**src/rtl/parity_rr_sched.sv**
```systemverilog
// rtl/parity_rr_sched.sv - round-robin shared serial parity engine; optional PARITY_SCHED_STATS_EN adds response counters
module parity_rr_sched #(
  parameter int NUM_REQ = 4,
  parameter int DATA_W  = 8,
  parameter int ID_W    = (NUM_REQ > 1) ? $clog2(NUM_REQ) : 1
) (
  input  logic                      clk,
  input  logic                      rst,
  input  logic [NUM_REQ-1:0]        req_valid,
  input  logic [NUM_REQ*DATA_W-1:0] req_data,
  output logic [NUM_REQ-1:0]        req_ready,
  output logic                      rsp_valid,
  input  logic                      rsp_ready,
  output logic                      rsp_parity,
  output logic [ID_W-1:0]           rsp_id,
`ifdef PARITY_SCHED_STATS_EN
  output logic [15:0]               stat_count,
  output logic [15:0]               stat_odd,
`endif
  output logic                      busy
);

  localparam int CNT_W = (DATA_W > 1) ? $clog2(DATA_W) : 1;
  localparam logic [CNT_W-1:0] CNT_LAST = CNT_W'(DATA_W - 1);
  localparam logic [ID_W-1:0]  ID_LAST  = ID_W'(NUM_REQ - 1);

  typedef enum logic [1:0] {IDLE, CALC, RESP} state_t;

  state_t              state_q, state_d;
  logic [ID_W-1:0]     rr_ptr_q;
  logic [CNT_W-1:0]    cnt_q;
  logic                acc_q;
  logic [DATA_W-1:0]   shift_q;
  logic                rsp_valid_q;
  logic                rsp_parity_q;
  logic [ID_W-1:0]     rsp_id_q;

  logic [ID_W-1:0]     grant, grant_lo, grant_hi;
  logic                any_lo, any_hi;
  logic                accept;
  logic                rsp_fire;

  // Lowest valid index at or above rr_ptr wins; otherwise wrap to the lowest valid index.
  always_comb begin
    grant_lo = '0;
    grant_hi = '0;
    any_lo   = 1'b0;
    any_hi   = 1'b0;
    for (int i = NUM_REQ - 1; i >= 0; i--) begin
      if (req_valid[i]) begin
        grant_lo = ID_W'(i);
        any_lo   = 1'b1;
        if (ID_W'(i) >= rr_ptr_q) begin
          grant_hi = ID_W'(i);
          any_hi   = 1'b1;
        end
      end
    end
    grant = any_hi ? grant_hi : grant_lo;
  end

  always_ff @(posedge clk) begin
    if (rst) begin
      state_q <= IDLE;
    end else begin
      state_q <= state_d;
    end
  end

  always_comb begin
    state_d   = state_q;
    req_ready = '0;
    accept    = 1'b0;
    rsp_fire  = 1'b0;
    case (state_q)
      IDLE: begin
        if (any_lo) begin
          req_ready[grant] = 1'b1;
          accept           = 1'b1;
          state_d          = CALC;
        end
      end
      CALC: begin
        if (cnt_q == CNT_LAST) begin
          state_d = RESP;
        end
      end
      RESP: begin
        if (rsp_valid_q && rsp_ready) begin
          rsp_fire = 1'b1;
          state_d  = IDLE;
        end
      end
      default: state_d = IDLE;
    endcase
  end

  always_ff @(posedge clk) begin
    if (rst) begin
      rr_ptr_q     <= '0;
      cnt_q        <= '0;
      acc_q        <= 1'b0;
      shift_q      <= '0;
      rsp_valid_q  <= 1'b0;
      rsp_parity_q <= 1'b0;
      rsp_id_q     <= '0;
    end else begin
      case (state_q)
        IDLE: begin
          if (accept) begin
            shift_q  <= req_data[int'(grant)*DATA_W +: DATA_W];
            rsp_id_q <= grant;
            acc_q    <= 1'b0;
            cnt_q    <= '0;
            rr_ptr_q <= (grant == ID_LAST) ? '0 : grant + 1'b1;
          end
        end
        CALC: begin
          acc_q   <= acc_q ^ shift_q[0];
          shift_q <= shift_q >> 1;
          cnt_q   <= cnt_q + 1'b1;
          // Last bit folds straight into the result so the response appears on this edge.
          if (cnt_q == CNT_LAST) begin
            rsp_parity_q <= acc_q ^ shift_q[0];
            rsp_valid_q  <= 1'b1;
          end
        end
        RESP: begin
          if (rsp_fire) begin
            rsp_valid_q <= 1'b0;
          end
        end
        default: ;
      endcase
    end
  end

  assign rsp_valid  = rsp_valid_q;
  assign rsp_parity = rsp_parity_q;
  assign rsp_id     = rsp_id_q;
  assign busy       = (state_q != IDLE);

`ifdef PARITY_SCHED_STATS_EN
  logic [15:0] stat_count_q;
  logic [15:0] stat_odd_q;

  always_ff @(posedge clk) begin
    if (rst) begin
      stat_count_q <= '0;
      stat_odd_q   <= '0;
    end else if (rsp_fire) begin
      if (stat_count_q != 16'hFFFF) begin
        stat_count_q <= stat_count_q + 16'd1;
      end
      if (rsp_parity_q && (stat_odd_q != 16'hFFFF)) begin
        stat_odd_q <= stat_odd_q + 16'd1;
      end
    end
  end

  assign stat_count = stat_count_q;
  assign stat_odd   = stat_odd_q;
`endif

endmodule
```
**config.mk**
```make
export PLATFORM = ihp-sg13g2
export DESIGN_NAME = parity_rr_sched
export DESIGN_NICKNAME = d
export VERILOG_FILES = /design/src/rtl/parity_rr_sched.sv
export SDC_FILE = /design/constraint.sdc
export NUM_CORES = 1
export LEC_CHECK = 0
export ABC_AREA = 1
export BUFFER_PORTS_ARGS = -buffer_cell sg13g2_buf_2
export CELL_PAD_IN_SITES_DETAIL_PLACEMENT = 1
export CELL_PAD_IN_SITES_GLOBAL_PLACEMENT = 2
export CORE_AREA = 20 20 117 120
export DETAILED_ROUTE_END_ITERATION = 10
export DIE_AREA = 0 0 137 140
export GPL_TIMING_DRIVEN = 0
export PLACE_DENSITY = 0.88
export SYNTH_ARGS = -nofsm -noshare
export SYNTH_HDL_FRONTEND = slang
export SYNTH_SLANG_ARGS = --single-unit
```
**constraint.sdc**
```tcl
create_clock -name clk -period 1 [get_ports clk]
set_input_delay 0 -clock clk [delete_from_list [all_inputs] [get_ports clk]]
set_output_delay 0 -clock clk [all_outputs]
set_load 0.01 [all_outputs]
```
==> results.md <==
* Leakage power total at 318 nW
* Tapcells at 0
* Die H at 140 um
* Arr. time, crit path at 1.36 ns
* Sinks on Clock Net at 20
* Metal2 wire length at 4700 um
* Mapped Area at around 2600 um^2
* Number of optimization iterations in the first detailed-route pass at 4
* P&R area growth vs syn at 51.6%
* Bufs on Longest Clock Path at 2
* Clock skew at 0.00820 ns
* Vias in the first global route at 1693
* Category of the worst setup path launch point: register
* Post-Layout Cell Count at ~310
* Worst Hold Margin at about 0.055 ns
* Overall die width at 137 um
* Power density over the cells at about 620 nW/um^2
* Clk root buf: buf_4
* Pin count of the biggest net entering global routing at 9
* Antenna fix cells at 0
* Layout fillers at 700
* DR vias/cell at between 5 and 6
* Total count of max-transition violations in the final report at 0
* Combined area of the multi-input logic cells at 1420 um^2
* Routability-driven placement congestion ratio at 0.515
* Highest net fanout along the worst path at 7
* GRT Resource Usage Total at 0.0518
* Switching part of the total at 0.250
* Number of synthesized register bits at 20
* Worst slew margin relative to its limit at 0.931
* Combinational fraction of design power at 0.334
* Worst Setup Slack, final at -0.278 ns
* Total congestion overflow at 0
* Synth Warn # at 1
* Cts bufs inserted at 5
* Outcome: finished, violations left
* Number of placement rows at 25
* Max Cap Violations at 0
* Timing-limited maximum frequency at 782 MHz
* Required time worst endpoint at roughly 1.1 ns
* Final hold viol count at 0
* Critical path type: reg -> reg
* I/O pin count at 48
* Number of H-tree levels at 2
* Final layout net count at 352
* Drc violations at 0
* Max rail drop VDD at 3990 uV
* CTS tree: built
* Tcrit/Tclk final at 1.28
* Area of the core region at 9120 um^2
* Slew at the pin closest to its max-slew limit at 0.174 ns
* Clk pin slew, worst setup/hold paths at 0.05 ns
* Sequential Area at ~1000 um^2
* Number of antenna violations at the first check in global routing at 0
* Violated checks: negative setup slack
* Fraction of post-synthesis cell area in the top cell type by area at 0.384
* RSZ-0062 raised after global routing: yes
* Final WL at roughly 7600 um
* Overall power at 2.42 mW
* Die footprint at 19200 um^2
* Worst min path class: in -> reg
* Clk network pwr share at 0.169
* Fraction of final layout cells sized beyond drive strength 1 at 0.360
* Cell count after synthesis at between 200 and 250
* Part of the total power dissipated in sequential elements at 0.497
* 1st-iter DRT viols at 58
* Metal4 wirelength from detailed routing at roughly 50 um
* Cell-internal power at 1.81 mW
* Portion of the post-synthesis area used by sequential elements at 0.384
* Minimum clock period after layout at 1.28 ns
* Wire length of the first global-routing pass at roughly 11000 um
* Capturing element type of the critical path: register
* Biggest area contributors in the synthesized netlist: dfrbpq_1 (38%), nand2_1 (13%), a21oi_1 (7.5%)
* Net Sw Power at 0.605 mW
* Half-perimeter wire length of the detailed placement result at 5480 um
* Number of setup violations in the final report at 16
* Yosys top cell by area: dfrbpq_1
* Number of port buffers at 46
* Netlist cell types at 25
* Max-fanout violation count at 0
* Metal3 wire len at 2860 um
* Antenna Violating Nets Remaining at 0
* Clock Latency Late Sink at ~0.20 ns
* Number of instances in the placed design at 275
* Vias after detailed routing at approximately 1600
* Synthesized area per cell at roughly 13 um^2
* Detailed-route wire length per cell at 24.2 um
* Starting density of the core at 0.280
-- cell type report --
| cell class | count | area share |
|---|---|---|
| repair buffers | 85 | 0.241 |
| flip-flops and latches | 20 | 0.255 |
| plain buffers | 8 | 0.0422 |
| multi-input cells | 153 | 0.366 |
| inverters | 20 | 0.0347 |
| tie cells | 20 | 0.0375 |
| clock buffers | 8 | 0.0244 |
-- routing by layer --
metal	GRT usage	vias to the layer above	share of wire
Metal5	0	-	0
Metal4	0	0	0.0066
Metal3	0.0723	10	0.38
Metal2	0.145	719	0.62
Metal1	-	873	-
-- power groups by stage --
stage          sequential (mW)  clock (mW)  combinational [mW]
3_3_place_gp              1.21           0               0.479
6_report                  1.20       0.410               0.807
3_5_place_dp              1.21           0               0.503
5_1_grt                   1.21       0.457               0.878
4_1_cts                   1.20       0.424               0.681
2_1_floorplan             1.21           0               0.318
-- critical path, stage by stage, from the launching register on --
cell and delay [ns]:
dfrbpq_2 0.20, nand2_2 0.04, nand2_2 0.07, nand2_2 0.05
nand2_2 0.06, a21oi_2 0.10, buf_8 0.10, buf_16 0.07
nand2_2 0.06, o21ai_1 0.17, nor2_2 0.09, nor2_2 0.07
nor2_2 0.04, nor2_2 0.05
-- what timing repair did --
item	4_1_cts	5_1_grt
pin swaps	20	18
endpoints found under the setup margin	22	21
endpoints found under the hold margin	1	0
hold buffers	1	0
resized for setup	33	26
setup buffers	26	14
-- per-stage QoR --
stage | util | cell area, um^2 | TNS [ns] | setup slack (ns)
after floorplan | - | 2690 | -0.0109 | -0.00814
after global placement | 0.341 | 3110 | -3.35 | -0.287
after detailed placement | 0.347 | 3170 | -5.98 | -0.497
after CTS | 0.399 | 3640 | -2.58 | -0.232
after global routing | 0.424 | 3870 | -4.18 | -0.374
final | 0.424 | 3870 | -2.81 | -0.278
-- Yosys cell counts, drive strengths merged --
library cell	instances
xor2	1
dfrbpq	20
nand3	20
nor3	2
dlygate4sd1	1
nand2b	1
o21ai	10
nand3b	1
a21o	7
a21oi	22
a221oi	1
inv	20
buf	7
nor2	27
nor2b	10
nand2	51
tiehi	1
-- state kept, by name, summed over array words and instances, names as in the netlist --
name        count
shift_q         8
cnt_q           3
rr_ptr_q        2
rsp_id          2
state_q         2
acc_q           1
rsp_parity      1
rsp_valid       1
-- cell families (layout without fill, tap and decap cells) --
group	after synthesis	after routing	synth area share
other	1	20	0.00284
AO/OA/AOI/OAI	40	40	0.156
AND/OR/NAND/NOR	112	112	0.358
buffers and inverters	28	121	0.0932
flip-flops	20	20	0.384
XOR/XNOR	1	1	0.00569
-- cells in the final DEF, fill, tap and decap left out, types with 2 or more instances in the layout --
master    Yosys  routed
buf_2         2      50
nand2_1      47      38
buf_1         1      28
nand3_1      20      20
tiehi         1      20
a21oi_1      21      18
dfrbpq_1     20      17
inv_1        17      14
nor2_2        4      14
nor2_1       23      13
nand2_2       4      13
o21ai_1      10      10
buf_4         2       9
nor2b_1      10       9
buf_8         2       8
a21o_1        7       7
a21oi_2       1       4
inv_2         1       4
buf_16        0       4
dfrbpq_2      0       3
nor3_1        2       2
-- final timing paths --
path / from / to / slack (ns) / depth (start not counted)
max: rr_ptr_q[0] / shift_q[7] / -0.28 / 13
min: rsp_ready / state_q[1] / 0.06 / 3
max reg2reg: rr_ptr_q[0] / shift_q[7] / -0.28 / 13
min reg2reg: rsp_parity / rsp_parity / 0.29 / 2
Note: power is estimated with default switching activity, not from simulation.
